## config.mk

```make
export PLATFORM = ihp-sg13g2
export DESIGN_NAME = edge_detector_bank
export DESIGN_NICKNAME = d
export VERILOG_FILES = /design/src/rtl/edge_detector_bank.sv
export SDC_FILE = /design/constraint.sdc
export NUM_CORES = 1
export LEC_CHECK = 0
export ABC_AREA = 1
export BUFFER_PORTS_ARGS = -buffer_cell sg13g2_buf_2
export CAP_MARGIN = 20
export CORE_MARGIN = 20
export CORE_UTILIZATION = 45
export CTS_CLUSTER_DIAMETER = 60
export DETAILED_ROUTE_END_ITERATION = 8
export PLACE_DENSITY = 0.67
export SLEW_MARGIN = 20
export SYNTH_ARGS = -nofsm -noshare
export SYNTH_HDL_FRONTEND = slang
export SYNTH_SLANG_ARGS = --single-unit
```

## constraint.sdc

```tcl
create_clock -name clk -period 1.7 [get_ports clk]
set_clock_uncertainty 0.2 [all_clocks]
set_input_delay 0.34 -clock clk [delete_from_list [all_inputs] [get_ports clk]]
set_output_delay 0.34 -clock clk [all_outputs]
set_load 0.01 [all_outputs]
```

## src/rtl/edge_detector_bank.sv

```systemverilog
// Multi-channel edge detector: per-channel synchroniser, debounce filter,
// mode-qualified rise/fall pulse, sticky flag and saturating event counter.
module edge_detector_bank #(
   parameter int WIDTH       = 4,
   parameter int SYNC_STAGES = 2,
   parameter int DEBOUNCE    = 1,
   parameter int CNT_W       = 8
) (
   input  logic                   clk,
   input  logic                   rst,
   input  logic [WIDTH-1:0]       sig_in,
   input  logic [2*WIDTH-1:0]     mode,
   input  logic [WIDTH-1:0]       clr,
   input  logic                   cnt_clr,
   output logic [WIDTH-1:0]       level,
   output logic [WIDTH-1:0]       pulse,
   output logic [WIDTH-1:0]       sticky,
   output logic                   any_evt,
   output logic [WIDTH*CNT_W-1:0] evt_cnt
);

   localparam int DC_W = $clog2(DEBOUNCE) + 1;
   localparam logic [DC_W-1:0] DC_LAST = DC_W'(DEBOUNCE - 1);
   localparam logic [CNT_W-1:0] CNT_MAX = '1;

   for (genvar i = 0; i < WIDTH; i++) begin : g_ch
      logic             sy;
      logic             level_q, level_d;
      logic [DC_W-1:0]  dc_q, dc_d;
      logic             pulse_q, pulse_d;
      logic             sticky_q, sticky_d;
      logic [CNT_W-1:0] cnt_q, cnt_d;
      logic             rise, fall, qual;

      // With zero stages the input is trusted to be synchronous already.
      if (SYNC_STAGES > 0) begin : g_sync
         logic [SYNC_STAGES-1:0] sync_q, sync_d;

         always_comb begin
            sync_d[0] = sig_in[i];
            for (int k = 1; k < SYNC_STAGES; k++) begin
               sync_d[k] = sync_q[k-1];
            end
         end

         always_ff @(posedge clk) begin
            if (rst) begin
               sync_q <= '0;
            end else begin
               sync_q <= sync_d;
            end
         end

         assign sy = sync_q[SYNC_STAGES-1];
      end else begin : g_nosync
         assign sy = sig_in[i];
      end

      always_comb begin
         level_d = level_q;
         dc_d    = '0;
         if (sy != level_q) begin
            if (dc_q == DC_LAST) begin
               level_d = sy;
            end else begin
               dc_d = dc_q + DC_W'(1);
            end
         end
      end

      // Edges are taken from the accepted level transition, so the pulse
      // lands on the same edge as the new level.
      always_comb begin
         rise = level_d & ~level_q;
         fall = ~level_d & level_q;
         qual = (rise & mode[2*i]) | (fall & mode[2*i+1]);
      end

      always_comb begin
         pulse_d  = qual;
         sticky_d = qual | (sticky_q & ~clr[i]);
         cnt_d    = cnt_q;
         if (cnt_clr) begin
            cnt_d = qual ? CNT_W'(1) : '0;
         end else if (qual && (cnt_q != CNT_MAX)) begin
            cnt_d = cnt_q + CNT_W'(1);
         end
      end

      always_ff @(posedge clk) begin
         if (rst) begin
            level_q  <= 1'b0;
            dc_q     <= '0;
            pulse_q  <= 1'b0;
            sticky_q <= 1'b0;
            cnt_q    <= '0;
         end else begin
            level_q  <= level_d;
            dc_q     <= dc_d;
            pulse_q  <= pulse_d;
            sticky_q <= sticky_d;
            cnt_q    <= cnt_d;
         end
      end

      assign level[i]                  = level_q;
      assign pulse[i]                  = pulse_q;
      assign sticky[i]                 = sticky_q;
      assign evt_cnt[i*CNT_W +: CNT_W] = cnt_q;
   end

   assign any_evt = |sticky;

endmodule

```

==> out/metrics.csv, run 1 <==
stage,metric,value,unit
run_status,status,"complete, no violations",
routing,final wirelength,8700,µm
grt,Total GRT Usage,6.08,%
routing,Routed Antenna Nets,0,
cts,total CTS buffers,9,
pwr,power share of the clock group,19.1,%
timing,FMAX,678,MHz
timing,TNS Setup,0,ps
grt,largest net degree at the start of global routing,9,
place,port buffer count,63,
synthesis,leading area contributor after synthesis,dfrbpq_1,
die,num rows,26,
run,max-cap violations,0,
synthesis,YS warnings,1,
synthesis,dominant synthesized flop cell,dfrbpq_1,
synthesis,Yosys top cell area share,57.7,%
cts,Sink Count,56,
layout,most frequent cells in the layout,"63 x buf_2, 56 x dfrbpq_1, 56 x tiehi, 55 x inv_1, 38 x nand2_1",
worst_setup_path,Worst Path Required,1620,ps
timing,Worst Max-Slew Pin Slew,245,ps
routing,via count,2104,
cts,CTS tree,built,
worst_setup_path,Reg2Reg Setup Slack,230,ps
worst_setup_path,crit path launch type,flip-flop,
worst_setup_path,Setup CP Type,flip-flop to flip-flop,
die,initial core utilization,47.3,%
worst_hold_path,Worst Hold End,g_ch[2].g_sync.sync_q[0]$_SDFF_PP0_,
layout,ratio of cells with drive above 1 in the final layout,19.6,%
pwr,design internal power,2.04,mW
layout,area grow syn2layout,22.4,%
timing,Period minus WS final,1470,ps
timing,RSZ-0062 raised after global routing,no,
layout,"commonest non-fill, non-tap cell in the layout",buf_2,
timing,final setup fails,0,
place,Placer Congestion,0.500,
routing,WL/cell,20.3,µm
synthesis,count of state elements after synthesis,56,
pwr,Seq pwr share,76.1,%
pwr,Comb power frac,4.8,%
synthesis,"Seq/Total Area, Yosys",57.7,%
timing,max-fanout violation count,0,
cts,"Clk pin slew, worst setup/hold paths",50,ps
timing,fin crit share,86.7,%
routing,Iter 0 DRT Violations,133,
place,DP Wirelength,7040,µm
cts,maximum root-to-sink buffer count,2,
cts,H-tree lvl count,3,
worst_setup_path,CP endpoint kind,flip-flop,
worst_setup_path,crit path max fanout,8,
worst_setup_path,Critical R2R Capture,g_ch[1].cnt_q[3]$_SDFFE_PP0P_,
pwr,Sw Pwr,0.345,mW
worst_hold_path,hold_sp,sig_in[2],
routing,Via density,4.92,
cts,post_cts resized,0,
synthesis,Syn Area/Cell,15.5,µm²
synthesis,synth unique cells,20,
place,placed cells,419,
cts,setup bufs post-CTS,0,
die,Die ar.,20400,µm²
pwr,Pwr per Cell Area,411,nW/µm²
timing,max-slew violation count,0,
worst_hold_path,hold crit path type,input pin to flip-flop,
pwr,static leakage,281,nW
timing,Fin. Hold Viols,0,
routing,# DRC,0,
synthesis,Synth Instances,306,
grt,GR Overflow Total,0,
cts,Root Driver,buf_4,
worst_setup_path,crit path DAT,1390,ps
layout,diode count,0,
synthesis,Post-Syn Area,4750,µm²
die,tap cell count,0,
timing,Rel. slew slack,90.2,%
grt,number of global-route vias before repair,2105,
die,io pins,64,
worst_setup_path,R2R depth,7,
die,die height,143,µm
layout,post-route insts no fill,428,
pwr,VDD IR max,4.05,mV
grt,initial antenna violation count,0,
grt,first-pass GRT wire length,13600,µm
worst_setup_path,worst flop-to-flop path startpoint,g_ch[1].cnt_q[0]$_SDFFE_PP0P_,
layout,Nets,449,
cts,Clock Latency Late Sink,240,ps
cts,cts hold-fix bufs,0,
synthesis,Area contributors post-synth,"dfrbpq_1 58%, a21oi_1 6.5%, inv_1 6.3%, nand2_1 5.8%, o21ai_1 5.3%",
routing,Pre-antenna DRT Iters,4,
worst_hold_path,hold depth,2,
die,core box area,10000,µm²
pwr,switch share,14.5,%
die,die width,143,µm
per-layer routing:
layer	wire length (µm)	track usage, %	share of wire, %
Metal2	4990	16.3	57
Metal3	3600	8.89	41
Metal4	102	0	1.2
Metal5	0	0	0
registers in the layout, summed over array words and instances (netlist names):
name                flops
g_ch.g_sync.sync_q      8
g_ch.pulse_q            4
g_ch.dc_q               4
g_ch.level_q            4
g_ch.cnt_q             32
g_ch.sticky_q           4
critical path, stage by stage, from the launching register on:
cell and delay, ps:
dfrbpq_1 250, nand3_1 210, nor3_2 160, nand4_1 190
nand2_2 140, nand2_2 100, nand2_1 50, a21oi_1 60
synth_stat cells, drive strengths merged, types with 3 or more instances:
cell and instances:
dfrbpq 56, nand4 7, a21oi 34, nand3b 3, nor2 16, nor3 6, nand3 18, o21ai 28
inv 56, nand2b 8, nand2 45, buf 16, nor2b 9
worst max-delay path by stage:
stage / from / to / slack, ps / cells after the start
finish: g_ch[1].cnt_q[0]$_SDFFE_PP0P_ / g_ch[1].cnt_q[3]$_SDFFE_PP0P_ / 230 / 7
global route: g_ch[1].cnt_q[0]$_SDFFE_PP0P_ / g_ch[1].cnt_q[3]$_SDFFE_PP0P_ / 90 / 7
global placement: g_ch[1].cnt_q[0]$_SDFFE_PP0P_ / g_ch[1].cnt_q[6]$_SDFFE_PP0P_ / 290 / 7
floorplan: rst / g_ch[0].cnt_q[1]$_SDFFE_PP0P_ / 450 / 5
detailed placement: g_ch[1].cnt_q[0]$_SDFFE_PP0P_ / g_ch[1].cnt_q[3]$_SDFFE_PP0P_ / 230 / 7
CTS: g_ch[1].cnt_q[0]$_SDFFE_PP0P_ / g_ch[1].cnt_q[3]$_SDFFE_PP0P_ / 220 / 7
layout make-up:
cell class | count | area [µm²]
fill | 586 | 4230
sequential | 56 | 2740
multi-input combinational | 176 | 1570
timing repair buffer | 71 | 630
tie | 60 | 435
inverter | 56 | 307
clock buffer | 9 | 131
metrics by stage:
stage	util, %	hold WS (ps)	total power [mW]	cell area, µm²	setup slack (ps)
after floorplan	-	46.4	1.91	5170	447
after global placement	56.6	50.5	1.95	5690	291
after detailed placement	56.6	51.7	1.96	5690	227
after CTS	57.9	43.1	2.42	5820	221
after global routing	57.9	27.7	2.48	5820	85.6
final	57.9	53.0	2.39	5820	225
power by group through the flow:
stage | Clock (mW) | Sequential, mW | Combinational [mW]
5_1_grt | 0.532 | 1.82 | 0.131
3_3_place_gp | 0 | 1.84 | 0.113
4_1_cts | 0.488 | 1.82 | 0.115
6_report | 0.458 | 1.82 | 0.115
3_5_place_dp | 0 | 1.84 | 0.115
2_1_floorplan | 0 | 1.84 | 0.0708
cell families after synthesis:
family / after synthesis / share of synthesized area (%)
buffers and inverters: 72 / 8.90
other: 2 / 0.305
AOI/OAI and AO/OA: 63 / 12.1
DFF: 56 / 57.7
and+or+nand+nor: 113 / 21.0
Power figures use the tool's default switching activity.
==> run 2, diff against run 1 <==
--- a/config.mk
+++ b/config.mk
@@ -14,2 +14,3 @@
 export DETAILED_ROUTE_END_ITERATION = 8
+export HOLD_SLACK_MARGIN = 0.1
 export PLACE_DENSITY = 0.67
==> constraint.sdc (replaced) <==
create_clock -name clk -period 1.7 [get_ports clk]
set_clock_uncertainty 0.2 [all_clocks]
set_input_delay 0.255 -clock clk [delete_from_list [all_inputs] [get_ports clk]]
set_output_delay 0.255 -clock clk [all_outputs]
set_load 0.01 [all_outputs]
==> run 2 against run 1 <==
Setup slack lost 1.5 ps. Sequential power about the same. Die area did not move. Non-clock buffer count is 15 higher. Critical endpoint is now g_ch[3].cnt_q[6]$_SDFFE_PP0P_. Largest power group unchanged.
==> out/metrics.csv, run 2 (same netlist as run 1, synthesis figures left out) <==
stage,metric,value,unit,change
timing,Fin. Hold Viols,0,,unchanged
timing,Rel. slew slack,91.2,%,was 90.2%
layout,# fillers,542,,was 586
cts,Root Driver,buf_4,,unchanged
pwr,Seq pwr share,75.3,%,was 76.1%
routing,Via density,4.87,,was 4.92
timing,fin crit share,86.8,%,was 86.7%
layout,Nets,464,,was 449
place,DP Wirelength,6620,µm,was 7040 µm
die,die width,143,µm,unchanged
timing,final hold slack,102,ps,was 53.0 ps
pwr,VDD IR max,3.86,mV,was 4.05 mV
cts,CTS tree,built,,unchanged
routing,WL/cell,19.1,µm,was 20.3 µm
routing,Routed Antenna Nets,0,,unchanged
layout,fin area,6070,µm²,was 5820 µm²
layout,diode count,0,,unchanged
place,port buffer count,63,,unchanged
layout,"Core Util, Final",60.4,%,was 57.9%
die,initial core utilization,47.3,%,unchanged
cts,Sink Count,56,,unchanged
grt,number of global-route vias before repair,2147,,"was 2,105"
timing,final worst setup slack,224,ps,was 225 ps
place,Post-Place Setup Slack,258,ps,was 227 ps
layout,Largest regs,"g_ch.cnt_q: 32 flops, g_ch.g_sync.sync_q: 8 flops",,unchanged
routing,Iter 0 DRT Violations,104,,was 133
timing,final setup fails,0,,unchanged
cts,"Clk pin slew, worst setup/hold paths",50,ps,about the same
cts,post_cts resized,0,,unchanged
cts,Clock Latency Late Sink,230,ps,was 240 ps
worst_setup_path,crit path launch type,flip-flop,,unchanged
die,io pins,64,,unchanged
pwr,Pwr per Cell Area,397,nW/µm²,was 411 nW/µm²
place,dpl cell area,5680,µm²,was 5690 µm²
pwr,power share of the clock group,19.0,%,was 19.1%
pwr,Comb power frac,5.7,%,was 4.8%
layout,Reg area,2740,µm²,unchanged
worst_setup_path,Setup CP Type,flip-flop to flip-flop,,unchanged
die,Die ar.,20400,µm²,unchanged
layout,multi-input logic area,1570,µm²,unchanged
grt,initial antenna violation count,0,,unchanged
timing,max-slew violation count,0,,unchanged
layout,area grow syn2layout,27.8,%,was 22.4%
worst_setup_path,Reg2Reg Setup Slack,220,ps,was 230 ps
pwr,Sw Pwr,0.348,mW,was 0.345 mW
routing,via count,2157,,"was 2,104"
layout,max FFs per register,32,,unchanged
cts,total CTS buffers,9,,unchanged
grt,largest net degree at the start of global routing,9,,unchanged
timing,RSZ-0062 raised after global routing,no,,unchanged
pwr,static leakage,276,nW,was 281 nW
die,die height,143,µm,unchanged
place,Placer Congestion,0.497,,was 0.500
routing,Pre-antenna DRT Iters,4,,unchanged
cts,H-tree lvl count,3,,unchanged
run,max-cap violations,0,,unchanged
grt,Total GRT Usage,5.94,%,was 6.08%
timing,FMAX,677,MHz,was 678 MHz
worst_setup_path,crit path DAT,1390,ps,about the same
timing,Period minus WS final,1480,ps,was 1470 ps
worst_hold_path,hold crit path type,flip-flop to flip-flop,,was input pin to flip-flop
worst_setup_path,Worst Path Required,1620,ps,about the same
grt,first-pass GRT wire length,13300,µm,"was 13,600 µm"
layout,ratio of cells with drive above 1 in the final layout,19.2,%,was 19.6%
run_status,status,"complete, no violations",,unchanged
die,core box area,10000,µm²,unchanged
timing,TNS Setup,0,ps,unchanged
layout,most frequent cells in the layout,"64 x buf_2, 56 x dfrbpq_1, 56 x tiehi, 55 x inv_1, 38 x nand2_1",,"was 63 x buf_2, 56 x dfrbpq_1, 56 x tiehi, 55 x inv_1, 38 x nand2_1"
pwr,design internal power,2.06,mW,was 2.04 mW
timing,Worst Max-Slew Pin Slew,220,ps,was 245 ps
routing,final wirelength,8480,µm,was 8700 µm
layout,Top reg by flops,g_ch.cnt_q,,unchanged
pwr,switch share,14.4,%,was 14.5%
routing,# DRC,0,,unchanged
die,tap cell count,0,,unchanged
die,num rows,26,,unchanged
timing,max-fanout violation count,0,,unchanged
worst_setup_path,CP endpoint kind,flip-flop,,unchanged
worst_setup_path,crit path max fanout,8,,unchanged
grt,GR Overflow Total,0,,unchanged
cts,maximum root-to-sink buffer count,2,,unchanged
layout,"commonest non-fill, non-tap cell in the layout",buf_2,,unchanged
[run 2: changes by cell type in the layout (fill, tap and decap cells not counted)]
cell | previous run | this run
dlygate4sd3_1 | 0 | 16
buf_1 | 8 | 6
buf_2 | 63 | 64
[run 2: through the flow]
| step | std cells | total power [mW] |
|---|---|---|
| finish | 443 | 2.41 |
| global route | 443 | 2.50 |
| CTS | 443 | 2.44 |
| detailed placement | 418 | 1.96 |
| global placement | 418 | 1.95 |
| floorplan | 364 | 1.91 |
[run 2: final timing paths]
| check | start | end | cells past startpoint |
|---|---|---|---|
| worst max-delay path | g_ch[3].cnt_q[0]$_SDFFE_PP0P_ | g_ch[3].cnt_q[6]$_SDFFE_PP0P_ | 7 |
| worst min-delay path | g_ch[2].dc_q$_SDFF_PP0_ | g_ch[2].level_q$_SDFF_PP0_ | 1 |
| worst max register to register | g_ch[3].cnt_q[0]$_SDFFE_PP0P_ | g_ch[3].cnt_q[6]$_SDFFE_PP0P_ | 7 |
| worst min register to register | g_ch[2].dc_q$_SDFF_PP0_ | g_ch[2].level_q$_SDFF_PP0_ | 1 |
[run 2: worst max-delay path, stage by stage (launching register included)]
cell and delay (ps):
dfrbpq_1 240, nand3_1 210, nor3_2 160, nand4_1 210, nand2_2 140, nand2_2 90, nand2_1 50, a21oi_1 50
[run 2: timing repair]
action | CTS | global route
setup buffers | 0 | 0
hold buffers | 16 | 0
hold endpoints to repair | 19 | 0
[run 2: cell type report]
class / instances / area share (%)
Tie cell: 60 / 7.17
Sequential cell: 56 / 45.2
Multi-Input combinational cell: 176 / 25.9
Timing Repair Buffer: 86 / 14.6
Inverter: 56 / 5.05
Clock buffer: 9 / 2.15
[run 2: power groups by stage]
stage	clock network [mW]	registers (mW)	logic, mW
finish	0.458	1.82	0.137
global route	0.531	1.82	0.154
CTS	0.486	1.82	0.136
detailed placement	0	1.84	0.114
global placement	0	1.84	0.113
floorplan	0	1.84	0.0708
[run 2: per-layer routing]
metal	GRT usage [%]	routed length, µm	vias to the layer above
Metal1	-	-	1229
Metal3	8.67	3520	31
Metal4	0	84	0
Metal5	0	0	-
Metal2	16.0	4880	897
==> run 3, diff against run 2 <==
- SETUP_SLACK_MARGIN: default -> 0.5
==> run 3 against run 2 <==
Via count grew 14%. Die area stayed put. Final area increased by 10%. Clock power grew 16%. Setup slack better by 150 ps. Sequential power barely moved. Highest routed layer is now Metal5.
==> out/metrics.csv, run 3 (same netlist as run 1, synthesis figures left out) <==
stage,metric,value,unit,change
run_status,status,"complete, no violations",,unchanged
worst_setup_path,crit path cell chain,"nand3_1, nor3_2, nand4_1, nand2_2, nand2_2, nand2_1, a21oi_2",,"was nand3_1, nor3_2, nand4_1, nand2_2, nand2_2, nand2_1, a21oi_1"
die,Die ar.,20400,µm²,unchanged
layout,"commonest non-fill, non-tap cell in the layout",buf_2,,unchanged
routing,final wirelength,10200,µm,was 8480 µm
die,core box area,10000,µm²,unchanged
worst_setup_path,crit path DAT,1240,ps,was 1390 ps
die,num rows,26,,unchanged
layout,area grow syn2layout,41.0,%,was 27.8%
timing,final setup fails,0,,unchanged
layout,# fillers,512,,was 542
layout,max FFs per register,32,,unchanged
layout,diode count,0,,unchanged
worst_setup_path,worst flop-to-flop path startpoint,g_ch[3].cnt_q[2]$_SDFFE_PP0P_,,was g_ch[3].cnt_q[0]$_SDFFE_PP0P_
layout,Largest regs,"g_ch.cnt_q: 32 flops, g_ch.g_sync.sync_q: 8 flops",,unchanged
timing,final hold slack,104,ps,was 102 ps
layout,ratio of cells with drive above 1 in the final layout,29.3,%,was 19.2%
worst_setup_path,Critical path origin,g_ch[3].cnt_q[2]$_SDFFE_PP0P_,,was g_ch[3].cnt_q[0]$_SDFFE_PP0P_
cts,Root Driver,buf_4,,unchanged
worst_setup_path,"delay-heaviest family, CP",simple AND/OR/NAND/NOR gates,,unchanged
pwr,static leakage,242,nW,was 276 nW
routing,Routed Antenna Nets,0,,unchanged
worst_setup_path,CP endpoint kind,flip-flop,,unchanged
place,Placer Congestion,0.496,,was 0.497
layout,most frequent cells in the layout,"70 x buf_2, 59 x buf_1, 56 x tiehi, 51 x inv_1, 42 x dfrbpq_1",,"was 64 x buf_2, 56 x dfrbpq_1, 56 x tiehi, 55 x inv_1, 38 x nand2_1"
layout,Nets,515,,was 464
cts,Sink Count,56,,unchanged
cts,CTS tree,built,,unchanged
run,max-cap violations,0,,unchanged
die,tap cell count,0,,unchanged
pwr,VDD IR max,4.93,mV,was 3.86 mV
die,die height,143,µm,unchanged
worst_setup_path,WP buf/inv,0,,unchanged
grt,initial antenna violation count,0,,unchanged
timing,max-fanout violation count,0,,unchanged
layout,Reg area,2770,µm²,was 2740 µm²
grt,Total GRT Usage,6.71,%,was 5.94%
layout,multi-input logic area,1740,µm²,was 1570 µm²
worst_hold_path,hold crit path type,flip-flop to flip-flop,,unchanged
routing,Metal3 Routed Length,4090,µm,was 3520 µm
worst_setup_path,Worst Path Required,1620,ps,about the same
routing,DRT Metal2 WL,5830,µm,was 4880 µm
place,DP Wirelength,6670,µm,was 6620 µm
worst_setup_path,crit path launch type,flip-flop,,unchanged
routing,Pre-antenna DRT Iters,4,,unchanged
routing,Via density,4.92,,was 4.87
grt,number of global-route vias before repair,2414,,"was 2,147"
die,io pins,64,,unchanged
timing,Fin. Hold Viols,0,,unchanged
cts,maximum root-to-sink buffer count,2,,unchanged
routing,Iter 0 DRT Violations,139,,was 104
die,initial core utilization,47.3,%,unchanged
cts,Clock Latency Late Sink,230,ps,about the same
worst_hold_path,hold_sp,g_ch[3].dc_q$_SDFF_PP0_,,was g_ch[2].dc_q$_SDFF_PP0_
worst_setup_path,crit path max fanout,8,,unchanged
worst_setup_path,Worst path max stage delay,200,ps,was 240 ps
worst_setup_path,Most common cell on crit path,nand2_2,,unchanged
timing,Rel. slew slack,91.6,%,was 91.2%
worst_setup_path,crit path max-delay cell type,dfrbpq_2,,was dfrbpq_1
grt,GR Overflow Total,0,,unchanged
routing,WL/cell,20.4,µm,was 19.1 µm
timing,RSZ-0062 raised after global routing,yes,,was no
timing,FMAX,755,MHz,was 677 MHz
timing,max-slew violation count,0,,unchanged
cts,"Clk pin slew, worst setup/hold paths",50,ps,about the same
timing,Worst Max-Slew Pin Slew,211,ps,was 220 ps
timing,TNS Setup,0,ps,unchanged
pwr,Pwr per Cell Area,374,nW/µm²,was 397 nW/µm²
layout,Top reg by flops,g_ch.cnt_q,,unchanged
cts,H-tree lvl count,3,,unchanged
routing,via count,2467,,"was 2,157"
timing,fin crit share,77.9,%,was 86.8%
grt,first-pass GRT wire length,15200,µm,"was 13,300 µm"
place,port buffer count,63,,unchanged
routing,Metal4 Wirelength,274,µm,was 84 µm
die,die width,143,µm,unchanged
grt,largest net degree at the start of global routing,9,,unchanged
routing,# DRC,0,,unchanged
cts,total CTS buffers,9,,unchanged
worst_setup_path,Setup CP Type,flip-flop to flip-flop,,unchanged
timing,Period minus WS final,1320,ps,was 1480 ps
[run 3: path summary, 6_finish.rpt]
check	end	slack [ps]	cells past startpoint
worst max-delay path	g_ch[3].cnt_q[4]$_SDFFE_PP0P_	380	7
worst min-delay path	g_ch[3].level_q$_SDFF_PP0_	100	1
worst max register to register	g_ch[3].cnt_q[4]$_SDFFE_PP0P_	380	7
worst min register to register	g_ch[3].level_q$_SDFF_PP0_	100	1
[run 3: what timing repair did]
| action | in CTS | in global routing |
|---|---|---|
| hold buffers | 15 | 0 |
| hold endpoints to repair | 13 | 0 |
| setup endpoints to repair | 33 | 34 |
| pin swaps | 14 | 15 |
| setup buffers | 37 | 15 |
| resized for setup | 14 | 35 |
[run 3: power breakdown]
group	total [mW]	internal, mW	switching, mW
combinational	0.156	0.0696	0.0866
clock	0.531	0.242	0.289
sequential	1.82	1.81	0.0110
total	2.50	2.12	0.386
[run 3: per-stage QoR]
| stage | power, mW | setup slack [ps] | cell area [µm²] | std cells | utilization, % |
|---|---|---|---|---|---|
| 5_1_grt | 2.59 | 325 | 6700 | 501 | 66.7 |
| 4_1_cts | 2.51 | 462 | 6460 | 486 | 64.3 |
| 2_1_floorplan | 1.91 | 462 | 5200 | 364 | - |
| 3_3_place_gp | 1.96 | 304 | 5700 | 418 | 56.8 |
| 6_report | 2.50 | 376 | 6700 | 501 | 66.7 |
| 3_5_place_dp | 1.96 | 296 | 5700 | 418 | 56.8 |
[run 3: per-layer routing]
layer   part of all wire, %  vias up  track usage [%]
Metal4                  2.7        2                0
Metal2                   57     1062             18.2
Metal3                   40       60             9.70
Metal5                0.039        -                0
Metal1                    -     1343                -
[run 3: layout make-up]
class	count	share of cell area (%)
Clock buffer	16	2.71
Sequential cell	56	41.3
Timing Repair Buffer	137	18.8
Inverter	56	4.68
Tie cell	60	6.50
Multi-Input combinational cell	176	26.0
[run 3: worst register-to-register path, stage delays in order (launching register included)]
cell and delay, ps:
dfrbpq_2 200, nand3_1 160, nor3_2 130, nand4_1 160, nand2_2 130, nand2_2 110, nand2_1 60, a21oi_2 50
